### src/rtl/alu_issue.sv
// alu_issue: instruction buffer + decode/issue stage for a small ALU.
// Raw 25-bit instruction words are queued in a FIFO and decoded only when
// they leave it. The decoded operation is held in a registered output slot
// with a valid/ready handshake toward the execute stage.
//
// Optional feature: define ALU_ISSUE_ILLEGAL_TRAP_EN to drop R3 words whose
// opcode is not a known R3 operation (or NOP). A dropped word is never
// presented, and err pulses for one cycle. When the macro is undefined,
// every R3 opcode is passed through and err stays 0.
//
// Opcode macros are supplied here unless the including build already
// defines them.

`ifndef op_ADD
`define op_ADD       8'h01
`endif
`ifndef op_SUB
`define op_SUB       8'h02
`endif
`ifndef op_AND
`define op_AND       8'h03
`endif
`ifndef op_OR
`define op_OR        8'h04
`endif
`ifndef op_XOR
`define op_XOR       8'h05
`endif
`ifndef op_NOT
`define op_NOT       8'h06
`endif
`ifndef op_SLL
`define op_SLL       8'h07
`endif
`ifndef op_SRL
`define op_SRL       8'h08
`endif
`ifndef op_SRA
`define op_SRA       8'h09
`endif
`ifndef op_MUL
`define op_MUL       8'h0A
`endif
`ifndef op_MIN
`define op_MIN       8'h0B
`endif
`ifndef op_MAX
`define op_MAX       8'h0C
`endif
`ifndef op_CLZ
`define op_CLZ       8'h0D
`endif
`ifndef op_POPCNT
`define op_POPCNT    8'h0E
`endif
`ifndef op_ROT
`define op_ROT       8'h0F
`endif
`ifndef op_LI
`define op_LI        8'h11
`endif
`ifndef op_group_R4I
`define op_group_R4I 8'h12
`endif
`ifndef op_group_R4L
`define op_group_R4L 8'h13
`endif

module alu_issue #(
   parameter int INSTR_WIDTH = 25,
   parameter int CTRL_WIDTH  = 8,
   parameter int FIFO_DEPTH  = 4
) (
   input  logic                   clk,
   input  logic                   rst_n,
   input  logic                   in_valid,
   input  logic [INSTR_WIDTH-1:0] in_instr,
   output logic                   in_ready,
   output logic                   out_valid,
   input  logic                   out_ready,
   output logic [CTRL_WIDTH-1:0]  out_ctrl,
   output logic [4:0]             out_rs1,
   output logic [4:0]             out_rs2,
   output logic [4:0]             out_rs3,
   output logic [4:0]             out_rd,
   output logic [15:0]            out_imm,
   output logic                   out_we,
   output logic                   err
);

   localparam int PTR_W = (FIFO_DEPTH > 1) ? $clog2(FIFO_DEPTH) : 1;
   localparam logic [PTR_W-1:0] PTR_ONE = PTR_W'(1'b1);
   localparam logic [PTR_W:0]   CNT_ONE = (PTR_W+1)'(1'b1);
   localparam logic [PTR_W:0]   DEPTH_C = (PTR_W+1)'(FIFO_DEPTH);

   // Opcode constants held in typed parameters so their low bits can be sliced.
   localparam logic [7:0] OP_LI     = `op_LI;
   localparam logic [7:0] OP_GRP_R4I = `op_group_R4I;
   localparam logic [7:0] OP_GRP_R4L = `op_group_R4L;

`ifdef ALU_ISSUE_ILLEGAL_TRAP_EN
   localparam logic TRAP_EN = 1'b1;
`else
   localparam logic TRAP_EN = 1'b0;
`endif

   typedef struct packed {
      logic [CTRL_WIDTH-1:0] ctrl;
      logic [4:0]            rs1;
      logic [4:0]            rs2;
      logic [4:0]            rs3;
      logic [4:0]            rd;
      logic [15:0]           imm;
      logic                  we;
      logic                  illegal;
   } dec_t;

   // Field extraction for the three instruction formats. 'illegal' flags
   // an R3 opcode outside the known set; whether it matters is decided by
   // the trap configuration.
   function automatic dec_t decode_instr(input logic [INSTR_WIDTH-1:0] w);
      dec_t d;
      d = '0;
      if (w[24] == 1'b0) begin
         // LI: immediate load, rs1 doubles as the destination
         d.ctrl = CTRL_WIDTH'({w[23:21], OP_LI[4:0]});
         d.imm  = w[20:5];
         d.rs1  = w[4:0];
         d.rd   = w[4:0];
         d.we   = 1'b1;
      end else if (w[23] == 1'b0) begin
         // R4: four-register form, group selected by bit 22
         d.ctrl = CTRL_WIDTH'({1'b0, w[21:20],
                               (w[22] ? OP_GRP_R4L[4:0] : OP_GRP_R4I[4:0])});
         d.rs3  = w[19:15];
         d.rs2  = w[14:10];
         d.rs1  = w[9:5];
         d.rd   = w[4:0];
         d.we   = 1'b1;
      end else begin
         // R3: opcode carried verbatim; all-zero opcode is a NOP with no write
         d.ctrl = CTRL_WIDTH'(w[22:15]);
         d.rs2  = w[14:10];
         d.rs1  = w[9:5];
         d.rd   = w[4:0];
         case (w[22:15])
            8'h00: begin
               d.we      = 1'b0;
               d.illegal = 1'b0;
            end
            `op_ADD, `op_SUB, `op_AND, `op_OR, `op_XOR,
            `op_NOT, `op_SLL, `op_SRL, `op_SRA, `op_MUL,
            `op_MIN, `op_MAX, `op_CLZ, `op_POPCNT, `op_ROT: begin
               d.we      = 1'b1;
               d.illegal = 1'b0;
            end
            default: begin
               d.we      = 1'b1;
               d.illegal = 1'b1;
            end
         endcase
      end
      return d;
   endfunction

   // Buffer storage and bookkeeping
   logic [INSTR_WIDTH-1:0] mem_r [FIFO_DEPTH];
   logic [PTR_W-1:0]       wr_ptr_r;
   logic [PTR_W-1:0]       rd_ptr_r;
   logic [PTR_W:0]         count_r;
   logic [PTR_W:0]         count_nxt_s;
   logic                   in_ready_r;

   // Output slot
   logic                   out_valid_r;
   logic [CTRL_WIDTH-1:0]  out_ctrl_r;
   logic [4:0]             out_rs1_r;
   logic [4:0]             out_rs2_r;
   logic [4:0]             out_rs3_r;
   logic [4:0]             out_rd_r;
   logic [15:0]            out_imm_r;
   logic                   out_we_r;
   logic                   err_r;

   logic                   push_s;
   logic                   pop_s;
   logic                   drop_s;
   logic [INSTR_WIDTH-1:0] head_word_s;
   dec_t                   head_dec_s;

   assign push_s = in_valid && in_ready_r;
   // The head leaves the buffer whenever the output slot is free or being vacated.
   assign pop_s  = (count_r != '0) && (!out_valid_r || out_ready);
   assign drop_s = TRAP_EN && head_dec_s.illegal;

   // Decode the buffer head so it is ready to load into the output slot.
   always_comb begin
      head_word_s = mem_r[rd_ptr_r];
      head_dec_s  = decode_instr(head_word_s);
   end

   // Next occupancy from the push/pop combination; simultaneous push and pop cancel.
   always_comb begin
      count_nxt_s = count_r;
      case ({push_s, pop_s})
         2'b10:   count_nxt_s = count_r + CNT_ONE;
         2'b01:   count_nxt_s = count_r - CNT_ONE;
         default: count_nxt_s = count_r;
      endcase
   end

   // Raw word storage; contents beyond the occupancy are never read, so no reset.
   always_ff @(posedge clk) begin
      if (rst_n && push_s) begin
         mem_r[wr_ptr_r] <= in_instr;
      end
   end

   // Pointers, occupancy and the registered ready flag (depends only on state).
   always_ff @(posedge clk) begin
      if (!rst_n) begin
         wr_ptr_r   <= '0;
         rd_ptr_r   <= '0;
         count_r    <= '0;
         in_ready_r <= 1'b1;
      end else begin
         if (push_s) begin
            wr_ptr_r <= wr_ptr_r + PTR_ONE;
         end
         if (pop_s) begin
            rd_ptr_r <= rd_ptr_r + PTR_ONE;
         end
         count_r    <= count_nxt_s;
         in_ready_r <= (count_nxt_s < DEPTH_C);
      end
   end

   // Output slot: load the decoded head, hold under backpressure, clear after hand-off.
   always_ff @(posedge clk) begin
      if (!rst_n) begin
         out_valid_r <= 1'b0;
         out_ctrl_r  <= '0;
         out_rs1_r   <= 5'd0;
         out_rs2_r   <= 5'd0;
         out_rs3_r   <= 5'd0;
         out_rd_r    <= 5'd0;
         out_imm_r   <= 16'd0;
         out_we_r    <= 1'b0;
      end else if (pop_s && !drop_s) begin
         out_valid_r <= 1'b1;
         out_ctrl_r  <= head_dec_s.ctrl;
         out_rs1_r   <= head_dec_s.rs1;
         out_rs2_r   <= head_dec_s.rs2;
         out_rs3_r   <= head_dec_s.rs3;
         out_rd_r    <= head_dec_s.rd;
         out_imm_r   <= head_dec_s.imm;
         out_we_r    <= head_dec_s.we;
      end else if (out_ready) begin
         out_valid_r <= 1'b0;
      end
   end

   // One-cycle pulse when an illegal R3 word is popped and discarded.
   always_ff @(posedge clk) begin
      if (!rst_n) begin
         err_r <= 1'b0;
      end else begin
         err_r <= pop_s && drop_s;
      end
   end

   assign in_ready  = in_ready_r;
   assign out_valid = out_valid_r;
   assign out_ctrl  = out_ctrl_r;
   assign out_rs1   = out_rs1_r;
   assign out_rs2   = out_rs2_r;
   assign out_rs3   = out_rs3_r;
   assign out_rd    = out_rd_r;
   assign out_imm   = out_imm_r;
   assign out_we    = out_we_r;
   assign err       = err_r;

endmodule

### config.mk
export PLATFORM = ihp-sg13g2
export DESIGN_NAME = alu_issue
export DESIGN_NICKNAME = d
export VERILOG_FILES = /design/src/rtl/alu_issue.sv
export SDC_FILE = /design/constraint.sdc
export NUM_CORES = 1
export LEC_CHECK = 0
export ABC_AREA = 1
export ABC_CLOCK_PERIOD_IN_PS = 1200
export BUFFER_PORTS_ARGS = -buffer_cell sg13g2_buf_2
export CORE_AREA = 20 20 178 181
export CTS_CLUSTER_SIZE = 5
export DETAILED_ROUTE_END_ITERATION = 6
export DIE_AREA = 0 0 198 201
export PLACE_DENSITY = 0.81
export SYNTH_ARGS = -nofsm -noshare
export SYNTH_HDL_FRONTEND = slang
export SYNTH_SLANG_ARGS = --single-unit
### constraint.sdc
create_clock -name clk -period 1.2 [get_ports clk]
set_input_delay 0.06 -clock clk [delete_from_list [all_inputs] [get_ports clk]]
set_output_delay 0.06 -clock clk [all_outputs]
set_load 0.02 [all_outputs]
### ihp-sg13g2_excerpts/config.mk
# Some lines of ihp-sg13g2/config.mk
# A value set with ?= is a default, which the design's own settings replace.
export DONT_USE_CELLS += \
sg13g2_lgcp_1 \
sg13g2_sighold \
sg13g2_slgcp_1 \
sg13g2_dfrbp_2
export IO_PLACER_V ?= Metal2
export IO_PLACER_H ?= Metal3
export MIN_ROUTING_LAYER    ?= Metal2
export MAX_ROUTING_LAYER    ?= Metal5
### ihp-sg13g2_excerpts/tech.lef
# Some lines of ihp-sg13g2/lef/sg13g2_tech.lef
LAYER Metal2
  TYPE ROUTING ;
  DIRECTION VERTICAL ;
  PITCH 0.48 ;
  WIDTH 0.20 ;
END Metal2
LAYER Metal3
  TYPE ROUTING ;
  DIRECTION HORIZONTAL ;
  PITCH 0.42 ;
  WIDTH 0.20 ;
END Metal3
LAYER Metal4
  TYPE ROUTING ;
  DIRECTION VERTICAL ;
  PITCH 0.48 ;
  WIDTH 0.20 ;
END Metal4
LAYER Metal5
  TYPE ROUTING ;
  DIRECTION HORIZONTAL ;
  PITCH 0.42 ;
  WIDTH 0.20 ;
END Metal5
# Some lines of ihp-sg13g2/lef/sg13g2_stdcell.lef
SITE CoreSite
  CLASS CORE ;
  SIZE 0.48 BY 3.78 ;
END CoreSite
### ihp-sg13g2_excerpts/setRC.tcl
# Some lines of ihp-sg13g2/setRC.tcl
# Resistance in kohm and capacitance in pF, per um of wire. Final timing uses extracted values instead.
set_layer_rc -layer Metal2 -resistance 2.53519E-03 -capacitance 1.69121E-04
set_layer_rc -layer Metal3 -resistance 1.54329E-03 -capacitance 1.82832E-04
set_layer_rc -layer Metal4 -resistance 6.31424E-04 -capacitance 1.66454E-04
set_layer_rc -layer Metal5 -resistance 6.84051E-04 -capacitance 8.57431E-05
set_wire_rc -signal -resistance 2.07259E-03 -capacitance 1.73072E-04
set_wire_rc -clock -resistance 2.48603E-03 -capacitance 1.44812E-04
### ihp-sg13g2_excerpts/cells.lib
/* Parts of the Liberty data used for synthesis and timing (excerpt, values as in the source).
   Cells: for some kinds of gate, the type with the most instances after synthesis of run 1. It also
   covers part of the worst setup path after layout of run 1. Some of that path's arcs have their
   delay table, in full. Other cells, attributes and tables are omitted. */
/* ihp-sg13g2/lib/sg13g2_stdcell_typ_1p20V_25C.lib */
library (sg13g2_stdcell_typ_1p20V_25C) {
  delay_model : table_lookup;
  capacitive_load_unit (1,pf);
  leakage_power_unit : "1pW";
  time_unit : "1ns";
  voltage_unit : "1V";
  input_threshold_pct_fall : 50;
  input_threshold_pct_rise : 50;
  nom_temperature : 25;
  nom_voltage : 1.2;
  output_threshold_pct_fall : 50;
  output_threshold_pct_rise : 50;
  slew_lower_threshold_pct_fall : 20;
  slew_lower_threshold_pct_rise : 20;
  slew_upper_threshold_pct_fall : 80;
  slew_upper_threshold_pct_rise : 80;
  operating_conditions (sg13g2_stdcell_typ_1p20V_25C) {
    process : 1;
    temperature : 25;
    voltage : 1.2;
  }
  lu_table_template (TIMING_DELAY_7x7ds1) {
    variable_1 : input_net_transition;
    variable_2 : total_output_net_capacitance;
  }
  cell (sg13g2_a21oi_1) {
    area : 9.072;
    cell_leakage_power : 114.477;
    pin (Y) {
      direction : "output";
      function : "!((A1*A2)+B1)";
      timing () {
        related_pin : "A1";
        timing_sense : negative_unate;
        timing_type : combinational;
        cell_rise (TIMING_DELAY_7x7ds1) {
          index_1 ("0.0186, 0.0966, 0.174, 0.3294, 0.6408, 1.263, 2.5074");
          index_2 ("0.001, 0.0234, 0.039, 0.0648, 0.108, 0.18, 0.3");
          values ( \
            "0.0469102, 0.178703, 0.268736, 0.417645, 0.666346, 1.08112, 1.77306", \
            "0.0726478, 0.211162, 0.301619, 0.450773, 0.700058, 1.11469, 1.80719", \
            "0.0867366, 0.238452, 0.33006, 0.479457, 0.728737, 1.14493, 1.8359", \
            "0.104241, 0.286579, 0.384197, 0.536899, 0.787412, 1.20277, 1.8944", \
            "0.123357, 0.362764, 0.476565, 0.644055, 0.90416, 1.32262, 2.015", \
            "0.142695, 0.469674, 0.613915, 0.814119, 1.10644, 1.5496, 2.25152", \
            "0.167298, 0.610371, 0.806202, 1.06678, 1.42268, 1.93598, 2.69387" \
          );
        }
      }
    }
    pin (A1) {
      direction : "input";
      capacitance : 0.00301392;
      rise_capacitance : 0.00298592;
      fall_capacitance : 0.00304192;
    }
    pin (A2) {
      direction : "input";
      capacitance : 0.00304949;
      rise_capacitance : 0.00309582;
      fall_capacitance : 0.00300316;
    }
    pin (B1) {
      direction : "input";
      capacitance : 0.00287829;
      rise_capacitance : 0.0029488;
      fall_capacitance : 0.00280779;
    }
  }
  cell (sg13g2_buf_2) {
    area : 9.072;
    pin (X) {
      direction : "output";
      function : "A";
      timing () {
        related_pin : "A";
        timing_sense : positive_unate;
        timing_type : combinational;
        cell_rise (TIMING_DELAY_7x7ds1) {
          index_1 ("0.0186, 0.0966, 0.174, 0.3294, 0.6408, 1.263, 2.5074");
          index_2 ("0.001, 0.0468, 0.078, 0.1296, 0.216, 0.36, 0.6");
          values ( \
            "0.0560683, 0.126202, 0.169967, 0.241918, 0.362315, 0.562233, 0.895548", \
            "0.0935084, 0.164723, 0.20844, 0.280341, 0.400506, 0.601202, 0.934418", \
            "0.117733, 0.190429, 0.234213, 0.306203, 0.42641, 0.626761, 0.960431", \
            "0.152792, 0.229717, 0.272788, 0.344359, 0.46425, 0.664215, 0.997503", \
            "0.200937, 0.287749, 0.330368, 0.401223, 0.520785, 0.719891, 1.05289", \
            "0.26609, 0.368462, 0.411913, 0.48229, 0.601108, 0.800279, 1.13212", \
            "0.354724, 0.48041, 0.528316, 0.600564, 0.719995, 0.917843, 1.24889" \
          );
        }
      }
    }
    pin (A) {
      direction : "input";
      capacitance : 0.00261926;
      rise_capacitance : 0.002663;
      fall_capacitance : 0.00257552;
    }
  }
  cell (sg13g2_dfrbpq_1) {
    area : 48.9888;
    cell_leakage_power : 510.516;
    pin (Q) {
      direction : "output";
      function : "IQ";
    }
    pin (CLK) {
      direction : "input";
      capacitance : 0.00276968;
      rise_capacitance : 0.00296935;
      fall_capacitance : 0.00253673;
    }
    pin (D) {
      direction : "input";
      capacitance : 0.00141962;
      rise_capacitance : 0.00140953;
      fall_capacitance : 0.00142972;
    }
    pin (RESET_B) {
      direction : "input";
      capacitance : 0.00508666;
      rise_capacitance : 0.00509659;
      fall_capacitance : 0.00507838;
    }
    ff (IQ,IQN) {
      clear : "RESET_B'";
      clocked_on : "CLK";
      next_state : "D";
    }
  }
  cell (sg13g2_nand2_1) {
    area : 7.2576;
    cell_leakage_power : 81.2456;
    pin (Y) {
      direction : "output";
      function : "!(A*B)";
    }
    pin (A) {
      direction : "input";
      capacitance : 0.00288593;
      rise_capacitance : 0.00292764;
      fall_capacitance : 0.00284422;
    }
    pin (B) {
      direction : "input";
      capacitance : 0.00297812;
      rise_capacitance : 0.00309603;
      fall_capacitance : 0.0028602;
    }
  }
  cell (sg13g2_o21ai_1) {
    area : 9.072;
    cell_leakage_power : 126.64;
    pin (Y) {
      direction : "output";
      function : "!((A1+A2)*B1)";
    }
    pin (A1) {
      direction : "input";
      capacitance : 0.00337155;
      rise_capacitance : 0.00346418;
      fall_capacitance : 0.00327892;
    }
    pin (A2) {
      direction : "input";
      capacitance : 0.0033406;
      rise_capacitance : 0.00352754;
      fall_capacitance : 0.00315366;
    }
    pin (B1) {
      direction : "input";
      capacitance : 0.00320963;
      rise_capacitance : 0.00329962;
      fall_capacitance : 0.00311964;
    }
  }
}
The excerpt's cells in the synthesized netlist of run 1 --
Cells by type:
- nand2_1 | count 275, total area 1995.8 um^2
- dfrbpq_1 | count 156, total area 7642.3 um^2
- o21ai_1 | count 112, total area 1016.1 um^2
- a21oi_1 | count 57, total area 517.1 um^2
- buf_2 | count 17, total area 154.2 um^2
- types not in the excerpt (21) | count 219, total area 2091.5 um^2
- all cells | count 836, total area 13417.0 um^2

Cell delays on the worst setup path of the routed design of run 1 --
With extracted wires. A load is pins plus wire; the timer also models wire resistance, so a delay can differ from the table's value at that load.
Launch: kind reg2reg, launch clock arrival 0.3604 ns
Arcs:
- dfrbpq_2 | timing arc CLK->Q, transitions rise->fall, input wire delay 0.0000 ns, slew at the input 0.0254 ns, fanout 6, load 0.0379 pF, cell delay 0.2198 ns, output arrival 0.5802 ns
- inv_4 | timing arc A->Y, transitions fall->rise, input wire delay 0.0008 ns, slew at the input 0.0707 ns, fanout 7, load 0.0372 pF, cell delay 0.0597 ns, output arrival 0.6407 ns
- buf_2 | timing arc A->X, transitions rise->rise, input wire delay 0.0006 ns, slew at the input 0.0525 ns, fanout 6, load 0.0288 pF, cell delay 0.1147 ns, output arrival 0.7560 ns
- buf_1 | timing arc A->X, transitions rise->rise, input wire delay 0.0009 ns, slew at the input 0.0686 ns, fanout 7, load 0.0333 pF, cell delay 0.1643 ns, output arrival 0.9211 ns
- nand2_1 | timing arc A->Y, transitions rise->fall, input wire delay 0.0008 ns, slew at the input 0.1414 ns, fanout 1, load 0.0068 pF, cell delay 0.0926 ns, output arrival 1.0146 ns
- a22oi_1 | timing arc A1->Y, transitions fall->rise, input wire delay 0.0001 ns, slew at the input 0.0685 ns, fanout 2, load 0.0241 pF, cell delay 0.2107 ns, output arrival 1.2254 ns
- nand2_1 | timing arc B->Y, transitions rise->fall, input wire delay 0.0007 ns, slew at the input 0.2310 ns, fanout 1, load 0.0037 pF, cell delay 0.0971 ns, output arrival 1.3231 ns
- a21oi_1 | timing arc A1->Y, transitions fall->rise, input wire delay 0.0000 ns, slew at the input 0.0580 ns, fanout 1, load 0.0029 pF, cell delay 0.0714 ns, output arrival 1.3946 ns
At the end point: arrival 1.3946 ns, data required time 1.4476 ns, path slack 0.0530 ns

==> results.yml, run 1 <==
finish:
  diodes: 0
  fin_util: 0.718
  final_common_cell: "nand2_1"
  final_cell_mix: "271 x nand2_1, 156 x tiehi, 154 x dfrbpq_1"
  drive_above_1_share: 0.171
  finalNetCount: 1220
  syn_to_final_growth_pct: 30.6
route:
  totalWireLength_mm: 27.6
  wl_metal3_mm: 11.8
  metal2_length_mm: 14.5
  num_vias: 6505
  drt-initial-drc-count: 442
  vias_per_cell: 5.45
  firstDrtPassIters: 5
  dr_wl_metal4_mm: 1.26
  drtAntennaViolNets: 0
  post_drt_wl_per_cell_um: 23.2
  drc: 0
sta:
  fin_worst_skew_ps: 22.5
  period_minus_slack_ps: 1150
  worst-slew-pin-transition_ps: 231
  finalSetupViolCount: 0
  fmax_mhz: 872
  rsz0062_at_grt: "false"
  drv_fanout: 1
  hold_violations: 0
  relSlewSlack: 0.908
  drv_slew: 0
  setup_tns_ps: 0
  timing.final.crit_share: 0.956
global_routing:
  grt_use_metal2: 0.241
  grt_pass1_wl_mm: 42.4
  grt_max_degree: 17
  use_metal4: 0.00455
  grt_pass1_vias: 6413
  grt_busiest_layer: "Metal2"
  grt_use_metal3: 0.140
  gr-total-overflow: 0
  antenna_found_initial: 0
  grt_usage: 0.0931
clocking:
  clockRootBuffer: "buf_8"
  cts_htree_levels: 5
  cts_tree: "built"
  cts-buffers-inserted: 49
  clk_latency_ps: 380
  clockBufferDepth: 3
  clk_pin_slew_ps: 30
  cts.sinks: 156
logic_synthesis:
  syn_area_um2: 13400
  synthTopCellsByArea: "dfrbpq_1 57%, nand2_1 15%, o21ai_1 7.6%, a21oi_1 3.9%, buf_4 2.4%"
  seq_area_frac_synth: 0.570
  yosys_warnings: 1
  syn_area_per_cell_um2: 16.0
  yosys_register_bits: 156
  yosys.area.top_type: "dfrbpq_1"
  synth_top_area_frac: 0.570
  netlist_instances: 836
  ys_types: 26
worst_setup_path:
  worstSetupEndpointType: "flop"
  worstPathRequired_ps: 1450
  worst_setup_path_start_kind: "flop"
  crit_type: "flop to flop"
  crit_path_max_fanout: 7
  arrival_ps: 1390
power:
  switching_power_uw: 6330
  power_frac_comb: 0.271
  switching_share: 0.279
  powerDensity_nw_per_um2: 1290
  irDropWorstVdd_mv: 19.1
  p_clk_frac: 0.253
  leakagePower_uw: 0.563
  intPower_uw: 16300
  seq_power_share: 0.476
hold_path:
  worstHoldPathType: "flop to flop"
  worstHoldStart: "mem_r[0][3]"
place:
  dp.final_hpwl_mm: 20.2
  gp_congestion: 0.502
  portBuffers: 75
floorplan:
  core-area_um2: 24400
  die_x_um: 198
  initial_core_util: 0.550
  die_height_um: 201
  pin_count: 77
  die-area_um2: 39800
  taps: 0
  rows: 41
outcome:
  failed_checks: "fanout limit"
  run_status: "complete, but fails checks"
job:
  cap_viol_max_count: 0
[power by group through the flow]
stage | sequential [µW] | clock, µW | combinational, µW
global placement | 10800 | 0 | 5660
global route | 10900 | 6000 | 6810
detailed placement | 10800 | 0 | 5850
floorplan | 10800 | 0 | 3930
CTS | 10800 | 5750 | 6000
finish | 10800 | 5730 | 6150
[routing by layer]
metal | up-vias | part of all wire
Metal5 | - | 0.00014
Metal4 | 2 | 0.046
Metal3 | 196 | 0.43
Metal2 | 2928 | 0.53
Metal1 | 3379 | -
[layout make-up]
cell class                      count  area, µm²
Timing Repair Buffer              205       2180
Clock buffer                       49       1500
Tie cell                          157       1140
Multi-Input combinational cell    568       4700
Clock inverter                      4       21.8
Sequential cell                   156       7650
Inverter                           54        321
Fill cell                        1062       6880
[per-stage QoR]
step / power (µW) / instance area (µm²) / hold WS (ps) / worst slack (ps) / instances
after floorplan: 14800 / 14500 / 212 / 165 / 991
after global routing: 23800 / 17500 / 279 / 0.662 / 1193
after CTS: 22500 / 17400 / 10.8 / 21.8 / 1190
final: 22700 / 17500 / 287 / 53.0 / 1193
after detailed placement: 16700 / 15400 / 282 / -9.19 / 1108
after global placement: 16400 / 15400 / 276 / 50.1 / 1108
[logic make-up after synthesis]
kind of cell / after synthesis / synth area share
other: 2 / 0.00108
buffers and inverters: 110 / 0.0810
flip-flops: 156 / 0.570
AND/OR/NAND/NOR: 385 / 0.222
AO/OA/AOI/OAI: 182 / 0.125
XOR/XNOR: 1 / 0.00108
[critical path, stage by stage, from the launching register on]
cell and delay (ps):
dfrbpq_2 220, inv_4 60, buf_2 110, buf_1 160, nand2_1 90, a22oi_1 210, nand2_1 100, a21oi_1 70
[registers in the layout, indices dropped and copies added (netlist names), 3 cells and up, named ones only]
register	count
mem_r	100
out_imm	16
out_ctrl	8
out_rd	5
out_rs1	5
out_rs2	5
out_rs3	5
count_r	3
[cell usage after synthesis]
cell type,n
inv_4,2
o21ai_1,112
nor2_2,7
xor2_1,1
inv_8,1
tielo,1
inv_1,49
buf_4,22
buf_2,17
nor2b_1,12
nor2b_2,1
a21oi_1,57
nor2_1,26
and2_1,1
buf_16,1
nand2_2,12
a22oi_1,13
buf_8,8
nor3_1,8
dfrbpq_1,156
inv_2,2
tiehi,1
buf_1,8
nand3_1,34
nand2_1,275
nand2b_1,9
[what timing repair did]
action / 4_1_cts / 5_1_grt
pin swaps: 2 / 5
endpoints found under the hold margin: 105 / 2
setup buffers: 2 / 2
setup endpoints to repair: 32 / 106
hold buffers: 27 / 1
resized for setup: 2 / 17
[worst paths after layout]
path	to	slack, ps	cells after the start
setup / recovery	out_rs2[2]	50	7
hold / removal	mem_r[0][3]	290	2
setup reg to reg	out_rs2[2]	50	7
hold reg to reg	mem_r[0][3]	290	2
(Power assumes the default switching activity.)
==> inputs of run 2 (changes only) <==
Settings changed: CTS_BUF_LIST set to sg13g2_buf_8.
==> results.yml, run 2 (synthesis gave the netlist of run 1 again) <==
clocking:
  cts_htree_levels: 5
  clockRootBuffer: "buf_8"
  clk_latency_ps: 300
  cts-buffers-inserted: 49
  cts_tree: "built"
  clk_pin_slew_ps: 30
  cts.sinks: 156
  clockBufferDepth: 3
finish:
  register_area_um2: 7650
  largest_register_ffs: 100
  diodes: 0
  final_common_cell: "nand2_1"
  multiInputGateArea_um2: 4710
  syn_to_final_growth_pct: 26.3
  fin_cells: 1182
  final_cell_mix: "271 x nand2_1, 156 x tiehi, 154 x dfrbpq_1"
  regMostFlops: "mem_r"
  finalNetCount: 1209
  fill_cells: 1143
  drive_above_1_share: 0.176
worst_setup_path:
  crit_type: "flop to flop"
  cp_slowest_cell: "dfrbpq_2"
  worstSetupEndpointType: "flop"
  worst_setup_path_start_kind: "flop"
  worstPathRequired_ps: 1370
  crit_path_max_fanout: 7
  worst_path_largest_cell_delay_ps: 220
  crit_chain: "buf_2 > buf_2 > buf_8 > a21oi_1 > a22oi_1 > buf_1 > nand2_2 > a21oi_1"
  arrival_ps: 1300
floorplan:
  taps: 0
  die_height_um: 201
  die_x_um: 198
  initial_core_util: 0.550
  die-area_um2: 39800
  rows: 41
  core-area_um2: 24400
  pin_count: 77
sta:
  timing.final.crit_share: 0.938
  worst_slack_ps: 74.6
  fin_worst_skew_ps: 7.57
  relSlewSlack: 0.923
  drv_slew: 0
  worst-slew-pin-transition_ps: 194
  fmax_mhz: 889
  rsz0062_at_grt: "false"
  hold_violations: 0
  finalSetupViolCount: 0
  holdWs_ps: 8.72
  drv_fanout: 1
  period_minus_slack_ps: 1130
global_routing:
  grt_usage: 0.0898
  grt_pass1_vias: 6290
  antenna_found_initial: 0
  gr-total-overflow: 0
  grt_max_degree: 17
  grt_pass1_wl_mm: 41.2
route:
  drt-initial-drc-count: 364
  vias_per_cell: 5.45
  totalWireLength_mm: 26.9
  post_drt_wl_per_cell_um: 22.7
  drtAntennaViolNets: 0
  num_vias: 6440
  firstDrtPassIters: 4
  drc: 0
power:
  powerDensity_nw_per_um2: 1270
  seq_power_share: 0.500
  leakagePower_uw: 0.575
  switching_share: 0.286
  switching_power_uw: 6150
  intPower_uw: 15400
  irDropWorstVdd_mv: 20.0
  power_frac_comb: 0.286
  p_clk_frac: 0.214
hold_path:
  worstHoldPathType: "input pin to flop"
place:
  post-place-cells: 1108
  dp.final_hpwl_mm: 20.2
  gp_congestion: 0.502
  place_ws_ps: -9.19
  portBuffers: 75
job:
  cap_viol_max_count: 0
outcome:
  failed_checks: "fanout limit"
  run_status: "complete, but fails checks"
==> run 2: cell count changes in the layout (fill, tap and decap cells not counted), sizes merged <==
cell | previous run | this run
buf | 226 | 230
dlygate4sd3 | 28 | 13
==> run 2: layer usage <==
| layer | GRT usage | wire length, µm | up-vias |
|---|---|---|---|
| Metal1 | - | - | 3357 |
| Metal4 | 0.00182 | 1040 | 4 |
| Metal5 | 0 | 29 | - |
| Metal2 | 0.229 | 14200 | 2899 |
| Metal3 | 0.139 | 11700 | 180 |
==> run 2: power groups by stage <==
stage	Combinational, µW	Clock [µW]	Sequential [µW]
2_1_floorplan	3930	0	10800
3_3_place_gp	5660	0	10800
3_5_place_dp	5850	0	10800
4_1_cts	5950	4600	10800
5_1_grt	6810	4840	10900
6_report	6160	4600	10800
==> run 2: through the flow <==
| step | setup TNS (ps) | utilization | instance area (µm²) | power (µW) |
|---|---|---|---|---|
| finish | 0 | 0.695 | 17000 | 21500 |
| global route | 0 | 0.695 | 17000 | 22600 |
| CTS | 0 | 0.690 | 16800 | 21300 |
| detailed placement | -16.0 | 0.632 | 15400 | 16700 |
| global placement | 0 | 0.632 | 15400 | 16400 |
| floorplan | 0 | - | 14500 | 14800 |
==> run 2: worst paths after layout <==
path | from | end | slack [ps] | cells past startpoint
setup / recovery | flop | out_imm[2] | 70 | 8
hold / removal | in_instr[16] | mem_r[1][16] | 9 | 3
setup reg to reg | flop | out_imm[2] | 70 | 8
hold reg to reg | mem_r[0][3] | mem_r[0][3] | 290 | 2
==> run 2: repair_timing <==
| action | in CTS | in global routing |
|---|---|---|
| pin swaps | 2 | 8 |
| endpoints found under the setup margin | 46 | 122 |
| hold endpoints to repair | 28 | 2 |
| setup buffers | 2 | 6 |
| hold buffers | 12 | 1 |
| resized for setup | 1 | 18 |
==> run 2: layout make-up <==
type | instances | share of cell area
multi-input cells | 568 | 0.278
inverters | 54 | 0.0189
repair buffers | 194 | 0.116
clock buffers | 49 | 0.0682
tie cells | 157 | 0.0672
flip-flops and latches | 156 | 0.451
clock inverters | 4 | 0.00128
==> run 2: critical path, delay by kind of cell, from the launching register on <==
kind            cells  cell delay [ps]
compound gates      3              270
buf+inv             4              450
flops               1              220
simple gates        1               50
==> inputs of run 3 (changes only) <==
Settings changed: ABC_AREA 1 to unset, CORE_AREA 20 20 178 181 to 20 20 176 179, DIE_AREA 0 0 198 201 to 0 0 196 199, PLACE_DENSITY 0.81 to 0.82.
==> results.yml, run 3 <==
worst_setup_path:
  crit_type: "flop to flop"
  crit_chain: "buf_8 > mux4_1 > buf_1 > buf_2 > and2_1 > nand3_1 > a21oi_1"
  arrival_ps: 1320
  cp_slowest_cell: "mux4_1"
  worst_setup_path_start_kind: "flop"
  crit_buf_inv: 3
  worst_path_largest_cell_delay_ps: 240
  crit_family: "buffers and inverters"
  crit_path_max_fanout: 5
  worstSetupEndpointType: "flop"
  worstPathRequired_ps: 1370
logic_synthesis:
  yosys_warnings: 1
  synthSimpleGateAreaFrac: 0.0882
  seq_area_frac_synth: 0.584
  synth_xor_area_frac: 0.00666
  netlist_instances: 528
  synth.area.mux_share: 0.225
  synth-compound-area-share: 0.0331
  syn_area_um2: 13100
  synth_comb_area_leader: "multiplexers"
  synth.most_common_cell: "dfrbpq_1"
  synth_ff_type: "dfrbpq_1"
  yosys_register_bits: 156
  yosys.area.top_type: "dfrbpq_1"
  ys_types: 31
  synthTopCellsByArea: "dfrbpq_1 58%, mux2_1 15%, mux4_1 7.6%, buf_8 2.5%, nand2_1 2.3%"
  syn_area_per_cell_um2: 24.8
  synth_top_area_frac: 0.584
  netlist_top_cells_count: "156 x dfrbpq_1, 108 x mux2_1, 42 x nand2_1, 32 x a21oi_1, 29 x nand3_1"
global_routing:
  grt_usage: 0.0842
  grt_max_degree: 17
  grt_pass1_wl_mm: 37.7
  antenna_found_initial: 0
  gr-total-overflow: 0
  grt_pass1_vias: 5259
floorplan:
  die_height_um: 199
  initial_core_util: 0.543
  die_x_um: 196
  die-area_um2: 39000
  pin_count: 77
  core-area_um2: 24100
  taps: 0
  rows: 41
sta:
  period_minus_slack_ps: 1160
  fmax_mhz: 865
  timing.final.crit_share: 0.963
  holdWs_ps: 103
  relSlewSlack: 0.928
  drv_slew: 0
  finalSetupViolCount: 0
  rsz0062_at_grt: "true"
  fin_worst_skew_ps: 8.77
  drv_fanout: 1
  hold_violations: 0
  worst-slew-pin-transition_ps: 182
place:
  portBuffers: 75
  dp.final_hpwl_mm: 18.1
  postPlaceCellArea_um2: 14900
  gp_congestion: 0.515
power:
  irDropWorstVdd_mv: 11.2
  switching_share: 0.232
  power_frac_comb: 0.247
  p_clk_frac: 0.241
  switching_power_uw: 4400
  seq_power_share: 0.512
  intPower_uw: 14500
  leakagePower_uw: 0.609
  powerDensity_nw_per_um2: 1140
route:
  totalWireLength_mm: 24.3
  drtAntennaViolNets: 0
  post_drt_wl_per_cell_um: 28.1
  firstDrtPassIters: 4
  drt-initial-drc-count: 263
  num_vias: 4832
  drc: 0
  vias_per_cell: 5.59
finish:
  regMostFlops: "mem_r"
  diodes: 0
  drive_above_1_share: 0.200
  fin_util: 0.687
  syn_to_final_growth_pct: 26.6
  design_area_um2: 16600
  final_common_cell: "tiehi"
  final_cell_mix: "156 x tiehi, 155 x dfrbpq_1, 108 x mux2_1"
  largest_register_ffs: 100
  finalNetCount: 892
clocking:
  clockBufferDepth: 3
  clockRootBuffer: "buf_8"
  cts.sinks: 156
  clk_latency_ps: 310
  cts_tree: "built"
  cts-buffers-inserted: 49
  cts_htree_levels: 5
  clk_pin_slew_ps: 30
outcome:
  failed_checks: "fanout limit"
  run_status: "complete, but fails checks"
job:
  cap_viol_max_count: 0
hold_path:
  worstHoldPathType: "input pin to flop"
[run 3: changes by cell type after synthesis, sizes merged, moves of 9 or more]
cell,change
nand2,-244
mux2,+108
o21ai,-99
inv,-45
mux4,+26
a21oi,-25
a22oi,-13
buf,-13
nor2b,-10
nor2,-9
[run 3: worst min-delay path, delay by kind of cell]
family        cells  cell delay [ps]
buf+inv           1               60
simple gates      2              160
xor+xnor          1               90
[run 3: per-layer routing]
layer,up-vias,part of all wire,GRT usage,wire length (µm)
Metal1,2545,-,-,-
Metal2,2216,0.54,0.217,13200
Metal3,68,0.43,0.129,10600
Metal4,3,0.021,0.00173,522
Metal5,-,0.00049,0,12
[run 3: power by group through the flow]
stage | registers [µW] | clock network [µW] | logic, µW
finish | 9700 | 4570 | 4680
global placement | 9680 | 0 | 4420
global route | 9810 | 4830 | 5050
CTS | 9700 | 4590 | 4640
detailed placement | 9740 | 0 | 4550
floorplan | 9750 | 0 | 3370
[run 3: cell type report]
cell class,count,area [µm²]
Clock buffer,49,1160
Clock inverter,4,21.8
Fill cell,995,7540
Inverter,9,49.0
Multi-Input combinational cell,318,4640
Sequential cell,156,7640
Tie cell,157,1140
Timing Repair Buffer,172,1910
[run 3: cells by family after synthesis]
logic type | Yosys count
other cells | 2
simple gates | 131
compound gates | 47
mux | 134
xor+xnor | 6
flops | 156
buf+inv | 52
[run 3: per-stage QoR]
stage	total power (µW)	setup TNS, ps	std cells	setup WS (ps)
floorplan	13100	0	683	136
global placement	14100	0	783	53.2
detailed placement	14300	0	783	10.9
CTS	18900	0	863	43.7
global route	19700	-24.1	865	-13.5
finish	18900	0	865	44.2
[run 3: final timing paths]
check	to	cells past startpoint	start	slack [ps]
max	out_ctrl[3]	7	flop	40
min	wr_ptr_r[0]	4	in_valid	100
max reg2reg	out_ctrl[3]	7	flop	40
min reg2reg	out_imm[2]	2	out_imm[2]	290
[run 3: what timing repair did]
action / 4_1_cts / 5_1_grt
hold buffers: 26 / 0
gates cloned: 0 / 0
setup endpoints to repair: 10 / 12
resized for setup: 1 / 5
endpoints found under the hold margin: 98 / 0
pin swaps: 1 / 6
setup buffers: 1 / 2
